<file path="config.mk">
export PLATFORM = asap7
export DESIGN_NAME = bv_match_encoder
export DESIGN_NICKNAME = d
export VERILOG_FILES = /design/src/rtl/bv_pkg.sv /design/src/rtl/bv_seg_pe.sv /design/src/rtl/bv_match_encoder.sv
export SDC_FILE = /design/constraint.sdc
export NUM_CORES = 1
export LEC_CHECK = 0
export BUFFER_PORTS_ARGS = -buffer_cell BUFx2_ASAP7_75t_R
export CORE_MARGIN = 1.2
export CORE_UTILIZATION = 25
export CORNER = TC
export DETAILED_ROUTE_END_ITERATION = 8
export PLACE_DENSITY_LB_ADDON = 0.25
export SYNTH_ARGS = -nofsm -noshare
export SYNTH_HDL_FRONTEND = slang
export SYNTH_HIERARCHICAL = 1
export SYNTH_MINIMUM_KEEP_SIZE = 0
export SYNTH_SLANG_ARGS = --single-unit
</file>
<file path="constraint.sdc">
# times in ps, capacitances in fF
create_clock -name clk -period 450 [get_ports clk]
set_input_delay 0 -clock clk [delete_from_list [all_inputs] [get_ports clk]]
set_output_delay 0 -clock clk [all_outputs]
set_load 1 [all_outputs]
</file>
<file path="src/rtl/bv_pkg.sv">
// ------------------------------------------------------------------
// bv_pkg: shared bit-vector widths and clog2 helper.   Rev 1.0
// ------------------------------------------------------------------
`default_nettype none

package bv_pkg;

   localparam int BV_WIDTH_DEF  = 32;
   localparam int SEG_WIDTH_DEF = 8;
   localparam int IDX_WIDTH_DEF = 5;

   function automatic int clog2(input int value);
      int r;
      r = 0;
      for (int i = 0; i < 31; i++) begin
         if ((1 << i) < value) r = i + 1;
      end
      return r;
   endfunction

endpackage

`default_nettype wire

</file>
<file path="src/rtl/bv_seg_pe.sv">
// ------------------------------------------------------------------
// bv_seg_pe: combinational lowest-set-bit encoder for one segment. Rev 1.0
// ------------------------------------------------------------------
`default_nettype none

module bv_seg_pe
   import bv_pkg::*;
#(
   parameter int SEG_WIDTH = SEG_WIDTH_DEF,
   parameter int OFF_WIDTH = clog2(SEG_WIDTH)
) (
   input  logic [SEG_WIDTH-1:0] seg,
   output logic                 any_set,
   output logic [OFF_WIDTH-1:0] offset
);

   always_comb begin
      any_set = |seg;
      offset  = '0;
      // Scan downward so the lowest set bit is the last one written.
      for (int i = SEG_WIDTH - 1; i >= 0; i--) begin
         if (seg[i]) offset = OFF_WIDTH'(i);
      end
   end

endmodule

`default_nettype wire

</file>
<file path="src/rtl/bv_match_encoder.sv">
// ------------------------------------------------------------------
// bv_match_encoder: AND field vectors, 3-stage lowest-match encode. Rev 1.0
// ------------------------------------------------------------------
`default_nettype none

module bv_match_encoder
   import bv_pkg::*;
#(
   parameter int NUM_FIELDS = 4,
   parameter int BV_WIDTH   = BV_WIDTH_DEF,
   parameter int SEG_WIDTH  = SEG_WIDTH_DEF,
   parameter int IDX_WIDTH  = IDX_WIDTH_DEF,
   parameter int TAG_WIDTH  = 8,
   parameter int CNT_WIDTH  = 32
) (
   input  logic                           clk,
   input  logic                           rst_n,
   input  logic                           bv_valid_in,
   input  logic [NUM_FIELDS*BV_WIDTH-1:0] bv_in,
   input  logic [TAG_WIDTH-1:0]           tag_in,
   output logic                           match_valid,
   output logic                           match_hit,
   output logic [IDX_WIDTH-1:0]           match_idx,
   output logic [TAG_WIDTH-1:0]           match_tag,
   input  logic                           cnt_clr,
   output logic [CNT_WIDTH-1:0]           hit_cnt,
   output logic [CNT_WIDTH-1:0]           miss_cnt
);

   localparam int NUM_SEGS  = BV_WIDTH / SEG_WIDTH;
   localparam int OFF_WIDTH = clog2(SEG_WIDTH);
   localparam logic [CNT_WIDTH-1:0] CNT_MAX = {CNT_WIDTH{1'b1}};

   logic [BV_WIDTH-1:0]           and_vec;
   logic                          s1_valid;
   logic [BV_WIDTH-1:0]           s1_vec;
   logic [TAG_WIDTH-1:0]          s1_tag;
   logic [NUM_SEGS-1:0]           seg_any;
   logic [NUM_SEGS*OFF_WIDTH-1:0] seg_off;
   logic                          s2_valid;
   logic [NUM_SEGS-1:0]           s2_any;
   logic [NUM_SEGS*OFF_WIDTH-1:0] s2_off;
   logic [TAG_WIDTH-1:0]          s2_tag;
   logic                          sel_hit;
   logic [IDX_WIDTH-1:0]          sel_idx;

   always_comb begin
      and_vec = '1;
      for (int f = 0; f < NUM_FIELDS; f++) begin
         and_vec = and_vec & bv_in[f*BV_WIDTH +: BV_WIDTH];
      end
   end

   generate
      for (genvar s = 0; s < NUM_SEGS; s++) begin : g_seg
         bv_seg_pe #(
            .SEG_WIDTH (SEG_WIDTH),
            .OFF_WIDTH (OFF_WIDTH)
         ) u_pe (
            .seg     (s1_vec[s*SEG_WIDTH +: SEG_WIDTH]),
            .any_set (seg_any[s]),
            .offset  (seg_off[s*OFF_WIDTH +: OFF_WIDTH])
         );
      end
   endgenerate

   // Lowest-numbered segment with a set bit wins; scanning downward lets it overwrite.
   always_comb begin
      sel_hit = 1'b0;
      sel_idx = '0;
      for (int s = NUM_SEGS - 1; s >= 0; s--) begin
         if (s2_any[s]) begin
            sel_hit = 1'b1;
            sel_idx = IDX_WIDTH'(s * SEG_WIDTH) + IDX_WIDTH'(s2_off[s*OFF_WIDTH +: OFF_WIDTH]);
         end
      end
   end

   always_ff @(posedge clk) begin
      if (!rst_n) begin
         s1_valid    <= 1'b0;
         s2_valid    <= 1'b0;
         match_valid <= 1'b0;
         match_hit   <= 1'b0;
         match_idx   <= '0;
         match_tag   <= '0;
      end else begin
         s1_valid    <= bv_valid_in;
         s2_valid    <= s1_valid;
         match_valid <= s2_valid;
         if (s2_valid) begin
            match_hit <= sel_hit;
            match_idx <= sel_idx;
            match_tag <= s2_tag;
         end
      end
   end

   // Data stages load only on valid so idle bv_in never reaches the result.
   always_ff @(posedge clk) begin
      if (bv_valid_in) begin
         s1_vec <= and_vec;
         s1_tag <= tag_in;
      end
      if (s1_valid) begin
         s2_any <= seg_any;
         s2_off <= seg_off;
         s2_tag <= s1_tag;
      end
   end

   always_ff @(posedge clk) begin
      if (!rst_n || cnt_clr) begin
         hit_cnt  <= '0;
         miss_cnt <= '0;
      end else if (match_valid) begin
         if (match_hit) begin
            if (hit_cnt != CNT_MAX) hit_cnt <= hit_cnt + CNT_WIDTH'(1);
         end else begin
            if (miss_cnt != CNT_MAX) miss_cnt <= miss_cnt + CNT_WIDTH'(1);
         end
      end
   end

endmodule

`default_nettype wire

</file>
; ---- Word level (Yosys, flattened, before mapping)
; Cells that the tools add are included.
[totals]
reg_bits = 145
latchBits = 0
ram_bits = 0
rom_bits = 0
inputBits = 140
out_inout_bits = 79
elab_cells = 87
n_memories = 0
[classes]
n_addsub = 5
multipliers = 0
n_div = 0
order_cmp = 0
n_eq_ne = 2
shifts = 0
n_mux = 36
n_bitwise = 4
n_reduce_logical = 16
[ops]
columns = cell, n
row1 = $and 32x32->32, 3
row2 = $add 32x1->32 const B, 2
row3 = $ne 32x32->1 const B, 2
row4 = $mux 3, 16
row5 = $reduce_or 8->1, 4
row6 = $mux 5, 4
row7 = $mux 2, 8
row8 = $reduce_or 4->1, 4
row9 = $mux 1, 8
row10 = $reduce_or 2->1, 4
row11 = $reduce_and 3->1, 2
row12 = $add 4x3->5 const A, 1
row13 = $add 4x4->5 const A, 1
row14 = $add 5x3->5 const A, 1
row15 = $logic_not 1->1, 1
row16 = $logic_or 1x1->1, 1
row17 = $not 1->1, 1

; ---- Depth between registers and ports, before layout
; Gate-level depths: netlist of run 1.
[logic_depth]
ltp_word = 7
ltp_mapped = 8
ltp_nobuf = 6

; ---- Modules after synthesis
; Netlist of run 1, hierarchy kept.
[by_module_without_submodules]
columns = mod, n_inst, cells_per_inst, area_per_inst_um2, seq_area_each_um2
row1 = bv_match_encoder, 1, 712, 92.583, 42.282
row2 = bv_seg_pe, 4, 17, 1.429, 0.000

; ---- Worst setup path before layout of run 1
; OpenSTA, ideal clock, no wires.
[synth_path]
path_type = register to register
start = register miss_cnt[4]
end = register miss_cnt[27]
setup_ps = 20.9
arrival_ps = 327.7
t_required_ps = 429.1
path_slack_ps = 101.4
path_stages_with_launch = 9
path_buffers = 2
period_less_slack_ps = 348.6
cell_sequence = DFFHQNx1 -> OR4x1 -> OR2x2 -> BUFx6f -> OR5x1 -> OR4x1 -> BUFx6f -> OR4x2 -> AOI21x1
[synth_between]
elab_chain_cells = 2
elab_cells_between_ends = 3
cone_classes = add/sub (1) / eq/ne (1) / reduce/logical (1)
[synth_lines]
columns = element, line_no
row1 = start: declaration, bv_match_encoder.sv:27  ; output logic [CNT_WIDTH-1:0] miss_cnt
row2 = start signal: assignment, bv_match_encoder.sv:120  ; if (miss_cnt != CNT_MAX) miss_cnt <= miss_cnt + CNT_WIDTH'(1);
row3 = "parallel branches: the longest is 2 deep, another holds $add 32x1->32", n/a
; Several ways; the timed one is not identified.
; A chain may end at the register's enable or synchronous reset.

; ---- Final worst setup path of run 1
[layout_path]
start = register miss_cnt[17]
end = register miss_cnt[9]
[layout_between]
elab_chain_cells = 2
[layout_lines]
columns = element, line_no
row1 = $ne 32x32->1, bv_match_encoder.sv:120
row2 = $reduce_and 3->1 (no line), n/a
; No other way between the ends.

==> results_dict.tcl, run 1 <==
set metrics [dict create \
    ant_nets 0 \
    drive_gt1_share_pct 51.5 \
    die_area_um2 494 \
    multiInputGateArea_um2 47.2 \
    routabilityCongestion 0.546 \
    drc 0 \
    regArea_um2 42.3 \
    post_drt_wl_per_cell_um 1.84 \
    cts_resized 0 \
    avgSynthCellArea_um2 0.126 \
    hp-class "in -> reg" \
    final-setup-viol-count 0 \
    start_util_pct 25.6 \
    p_clk_share_pct 44.6 \
    synth.distinct_cells 35 \
    num-nets-final 1428 \
    post-cts-setup-buffers 0 \
    cts_tree "built" \
    syn_area_um2 98.3 \
    wl_m3_mm 1.26 \
    grt.m2_usage_pct 13.0 \
    ys_top_cells_by_area "DFFHQNx1, INVx1, AO21x1" \
    htreeDepth 4 \
    critPathRequiredTime_ps 524 \
    drv_slew 0 \
    core_um2 384 \
    setup-tns-final_ps 0 \
    p_per_area_nw_per_um2 6860 \
    final_cell_area_um2 145 \
    fp.dieH_um 22.2 \
    grt_pass1_wl_mm 4.03 \
    end_kind "flop" \
    crit_type "reg -> reg" \
    cts.root.buffer_cell "BUFx4" \
    post-route-period-util_pct 84.5 \
    path_clk_slew_ps 18 \
    final.min_clock_period_ps 380 \
    rows 72 \
    cp.arrival_ps 454 \
    synth_top_cell_by_area "DFFHQNx1" \
    power_frac_seq_pct 42.4 \
    synth_flop_cell "DFFHQNx1" \
    routed_via_density 6.17 \
    yosysMostFrequentCell "DFFHQNx1" \
    yosys_register_bits 145 \
    dpl-instance-area_um2 116 \
    skew_ps 6.74 \
    finalPower_mw 0.993 \
    die_w_um 22.2 \
    synth_common_cells "DFFHQNx1, INVx1, AO21x1, NAND2x1, OAI21x1" \
    syn_to_final_growth_pct 47.3 \
    io_pins 219 \
    cts-buffers-inserted 17 \
    relSlewSlack_pct 31.4 \
    grt-ovfl-total 0 \
    grt.total_usage_pct 6.34 \
    tightest_slew_ps 220 \
    hold_viol 0 \
    io_buffers 218 \
    cp_max_fo 13 \
    clk_latency_ps 88 \
    syn_inst 780 \
    peakVddDrop_mv 2.03 \
    seq_area_frac_synth_pct 43.0 \
    postCtsHoldBufs 233 \
    combPwrFrac_pct 13.0 \
    grt_busiest_layer "M2" \
    antenna_cells 0 \
    rsz0062_at_grt "no" \
    max_freq_ghz 2.63 \
    dp_hpwl_mm 1.86 \
    cp-start-kind "flop" \
    drv_cap 0 \
    grt_start_max_net_pins 56 \
    wl_m2_mm 1.02 \
    grtUsagem4_pct 2.94 \
    grt_use_m3_pct 12.7 \
    synth_warnings 36 \
    post-synth-top-area-fraction_pct 43.0 \
    clkSinkCount 145 \
    power_switching_mw 0.247 \
    synthArstFlopShare_pct 0 \
    nFillCells 1853 \
    num_vias 8913 \
    grt_pass1_vias 8465 \
    routed_wirelength_mm 2.66 \
    clockBufferDepth 2 \
    drt_first_pass_iters 4 \
    synthesis.nets 920 \
    switching_share_pct 24.9 \
    p_leak_nw 141 \
    m4_length_um 253 \
    status "finished clean" \
    p_int_mw 0.746 \
    drt_iter0_drc 166 \
]
-- path summary, 6_finish.rpt --
path | startpoint | slack (ps) | depth (start not counted) | endpoint
max | miss_cnt[17] | 70 | 6 | miss_cnt[9]
min | rst_n | 7 | 6 | miss_cnt[31]
max reg2reg | miss_cnt[17] | 70 | 6 | miss_cnt[9]
min reg2reg | s1_tag[1] | 50 | 1 | s2_tag[1]
-- metal layers --
| metal | vias to the layer above | share of wire [%] |
|---|---|---|
| M2 | 4597 | 38 |
| M7 | - | 0 |
| M6 | 0 | 0 |
| M5 | 0 | 4.9 |
| M1 | 3717 | - |
| M4 | 139 | 9.5 |
| M3 | 460 | 47 |
-- power by group through the flow --
stage	logic (mW)	clock network, mW	registers (mW)
detailed placement	0.0960	0	0.435
CTS	0.123	0.449	0.422
finish	0.129	0.442	0.421
global route	0.137	0.462	0.422
global placement	0.0954	0	0.435
floorplan	0.0705	0	0.431
-- critical path: stages (launching register included) --
cell and delay, ps:
DFFHQNx1 72, OR4x1 59, OR5x2 71, NOR3x2 28
AO21x1 68, OR4x1 38, OA211x2 28
-- area by class of cell --
cell class | count | share of cell area (%)
repair buffers | 521 | 26.3
clock buffers | 21 | 3.54
inverters | 144 | 4.36
multi-input cells | 459 | 32.6
clock inverters | 11 | 1.13
flip-flops and latches | 145 | 29.2
well taps | 144 | 2.90
-- stage by stage --
stage | setup WS, ps | cells | utilization, % | hold slack, ps
floorplan | 101 | 780 | - | 7.45
global placement | 72.6 | 1113 | 30.2 | 24.1
detailed placement | 69.9 | 1113 | 30.2 | 24.3
CTS | 69.4 | 1378 | 36.4 | -19.4
global route | 59.5 | 1445 | 37.7 | 5.92
finish | 69.8 | 1445 | 37.7 | 7.00
-- cells in the final DEF, fill, tap and decap left out, types with 5 or more instances in the layout --
| cell type | n |
|---|---|
| OR3x1 | 37 |
| AND5x1 | 32 |
| OR2x2 | 15 |
| BUFx2 | 518 |
| DFFHQNx1 | 145 |
| XNOR2x2 | 9 |
| OR4x1 | 39 |
| INVx1 | 143 |
| OR5x1 | 11 |
| OAI21x1 | 40 |
| BUFx10 | 16 |
| NOR2x1 | 24 |
| OR4x2 | 9 |
| NAND2x1 | 42 |
| OA21x2 | 14 |
| AO21x1 | 57 |
| AOI21x1 | 18 |
| AOI211x1 | 5 |
| AND3x1 | 27 |
| AND2x2 | 30 |
| OA211x2 | 30 |
-- state kept, by name, indices dropped and copies added, names as in the netlist, 5 cells and up --
register / count
match_tag: 8
match_idx: 5
s1_vec: 32
hit_cnt: 32
s1_tag: 8
miss_cnt: 32
s2_off: 12
s2_tag: 8
-- logic make-up after synthesis --
group,after synthesis,synth area share [%]
and+or+nand+nor,279,27.6
xor gates and xnor gates,9,1.47
buffers and inverters,176,8.99
AOI/OAI and AO/OA,171,18.9
DFF,145,43.0
No activity file was read; power rests on OpenSTA's default activity.
==> inputs of run 2 (changes only) <==
--- a/config.mk
+++ b/config.mk
@@ -5,6 +5,7 @@
 export SDC_FILE = /design/constraint.sdc
 export NUM_CORES = 1
 export LEC_CHECK = 0
+export ABC_AREA = 1
 export BUFFER_PORTS_ARGS = -buffer_cell BUFx2_ASAP7_75t_R
 export CORE_MARGIN = 1.2
 export CORE_UTILIZATION = 25
==> constraint.sdc (replaced) <==
# times in ps, capacitances in fF
create_clock -name clk -period 370 [get_ports clk]
set_input_delay 0 -clock clk [delete_from_list [all_inputs] [get_ports clk]]
set_output_delay 0 -clock clk [all_outputs]
set_load 1 [all_outputs]
==> run 2 against run 1 <==
Against the previous run: first-iteration DRC count decreased by 27%; worst hold slack worse by 3.8 ps; global-route usage increased by 0.54 points; combinational power rose by 44%; critical path type unchanged; critical endpoint is now miss_cnt[15]; largest power group unchanged; highest routed layer unchanged.
==> results_dict.tcl, run 2 <==
set metrics [dict create \
    routed_wirelength_mm 3.51 \
    start_util_pct 25.2 \
    critPathRequiredTime_ps 442 \
    p_per_area_nw_per_um2 7660 \
    cp.arrival_ps 408 \
    final.min_clock_period_ps 336 \
    routed_via_density 6.02 \
    cts_tree "built" \
    final_cell_mix "BUFx2, NOR2x1, INVx1, NAND2x1, DFFHQNx1" \
    max_freq_ghz 2.97 \
    rows 83 \
    grt_pass1_wl_mm 5.36 \
    cts-buffers-inserted 17 \
    rrSetupSlack_ps 34 \
    largestRegisters "hit_cnt: 32 flops, miss_cnt: 32 flops, s1_vec: 32 flops" \
    layout_setup_ws_ps 33.6 \
    final_util_pct 35.1 \
    tightest_slew_ps 202 \
    timing.rr.end "miss_cnt[15]" \
    setup-tns-final_ps 0 \
    drive_gt1_share_pct 44.2 \
    num_vias 10800 \
    status "finished clean" \
    peakVddDrop_mv 3.06 \
    topRoutingLayerUsed "M5" \
    hold_viol 0 \
    htreeDepth 4 \
    finalPower_mw 1.35 \
    post-synth-top-area-fraction_pct 33.2 \
    synthesis.nets 1231 \
    clk_latency_ps 87 \
    grt-ovfl-total 0 \
    end_kind "flop" \
    drv_cap 0 \
    crit_type "reg -> reg" \
    rsz0062_at_grt "no" \
    final_cell_area_um2 177 \
    min_path_cells 6 \
    core_um2 505 \
    hp-class "in -> reg" \
    die_w_um 25.0 \
    cp-start-kind "flop" \
    antenna_cells 0 \
    wl_m2_mm 1.36 \
    cp_max_fo 17 \
    synth_common_cells "NOR2x1, INVx1, NAND2x1, DFFHQNx1, AOI21x1" \
    post-cts-setup-buffers 0 \
    io_buffers 218 \
    io_pins 219 \
    path_clk_slew_ps 14 \
    power_frac_seq_pct 37.7 \
    switching_share_pct 23.7 \
    drt_first_pass_iters 4 \
    syn_area_um2 127 \
    syn_inst 1091 \
    synth.distinct_cells 33 \
    drv_slew 0 \
    synth_top_cell_by_area "DFFHQNx1" \
    final_cells 1798 \
    p_leak_nw 160 \
    p_clk_share_pct 48.5 \
    dpl-instance-area_um2 147 \
    post-route-period-util_pct 90.9 \
    synth_flop_cell "DFFHQNx1" \
    dp_hpwl_mm 2.55 \
    seq_area_frac_synth_pct 33.2 \
    clockBufferDepth 2 \
    layout_commonest_cell "BUFx2" \
    synth_warnings 36 \
    nFillCells 2392 \
    grt.total_usage_pct 6.88 \
    avgSynthCellArea_um2 0.117 \
    worst-r2r-cell-count 8 \
    yosys_register_bits 145 \
    power_switching_mw 0.321 \
    cts.root.buffer_cell "BUFx8" \
    routabilityCongestion 0.564 \
    grt_start_max_net_pins 50 \
    num-nets-final 1759 \
    grt_pass1_vias 10600 \
    drt_iter0_drc 121 \
    die_area_um2 624 \
    wl_m3_mm 1.77 \
    hold_path_end "s1_vec[19]" \
    p_int_mw 1.03 \
    syn_to_final_growth_pct 38.8 \
    post_drt_wl_per_cell_um 1.95 \
    synthArstFlopShare_pct 0 \
    skew_ps 14.0 \
    dp_cells 1459 \
    holdWs_ps 3.23 \
    m4_length_um 266 \
    clkSinkCount 145 \
    yosysMostFrequentCell "NOR2x1" \
    dp_slack_ps 36.5 \
    combPwrFrac_pct 13.7 \
    ant_nets 0 \
    final-setup-viol-count 0 \
    ys_top_cells_by_area "DFFHQNx1, NOR2x1, NAND2x1" \
    fp.dieH_um 25.0 \
    hold_start "bv_in[83]" \
    reg2reg_from "miss_cnt[0]" \
    relSlewSlack_pct 36.9 \
    drc 0 \
]
run 2: cell count changes after synthesis, moves of 19 or more:
| cell | previous run | this run |
|---|---|---|
| AND5x1 | 32 | 0 |
| AO32x1 | 1 | 33 |
| AOI21x1 | 18 | 75 |
| INVx1 | 144 | 169 |
| INVx2 | 0 | 19 |
| NAND2x1 | 42 | 156 |
| NOR2x1 | 24 | 170 |
| OA211x2 | 30 | 1 |
| OA21x2 | 14 | 51 |
| OR3x1 | 37 | 3 |
| OR4x1 | 39 | 2 |
run 2: cells by family (layout without fill, tap and decap cells):
kind of cell,Yosys count,after routing,synth area share [%]
DFF,145,145,33.2
and+or+nand+nor,466,466,35.3
AOI/OAI and AO/OA,253,253,21.6
xor gates and xnor gates,5,5,0.629
buffers and inverters,222,763,9.22
run 2: how the worst max path moves through the flow:
stage                     start           end  slack [ps]  cells past startpoint
floorplan           miss_cnt[0]  miss_cnt[20]          70                      8
global placement    miss_cnt[0]  miss_cnt[16]          40                      8
detailed placement  miss_cnt[0]  miss_cnt[16]          37                      8
CTS                 miss_cnt[0]  miss_cnt[15]          34                      8
global route        miss_cnt[0]  miss_cnt[15]          20                      8
finish              miss_cnt[0]  miss_cnt[15]          34                      8
run 2: power by group through the flow:
| stage | registers (mW) | logic [mW] | clock network [mW] |
|---|---|---|---|
| floorplan | 0.522 | 0.0990 | 0 |
| global placement | 0.524 | 0.134 | 0 |
| detailed placement | 0.524 | 0.135 | 0 |
| CTS | 0.512 | 0.181 | 0.668 |
| global route | 0.512 | 0.196 | 0.686 |
| finish | 0.511 | 0.186 | 0.657 |
run 2: area by class of cell:
class                           instances  area, µm²  share of cell area (%)
Multi-Input combinational cell        724       73.4                    41.5
Sequential cell                       145       42.3                    23.9
Timing Repair Buffer                  541       39.8                    22.5
Inverter                              190       8.66                    4.90
Clock buffer                           24       7.26                    4.10
Tap cell                              166       4.84                    2.74
Clock inverter                          8      0.671                   0.379
run 2: repair_timing:
| action | CTS | global route |
|---|---|---|
| endpoints found under the hold margin | 56 | 17 |
| hold buffers | 287 | 20 |
| gates resized for setup | 0 | 0 |
run 2: worst max-delay path, cell delays in order (launching register included):
cell and delay [ps]:
DFFHQNx1 76, NOR2x2 36, NAND2x2 35, NOR2x2 28, NAND2x2 28, NOR2x2 44, NOR2x1 35, NOR2x1 14
AND2x2 27
run 2: per-layer routing:
layer | GRT usage, % | up-vias
M1 | - | 4531
M2 | 14.0 | 5695
M3 | 14.4 | 475
M4 | 2.69 | 117
M5 | 2.40 | 0
M6 | 0 | 0
M7 | 0 | -
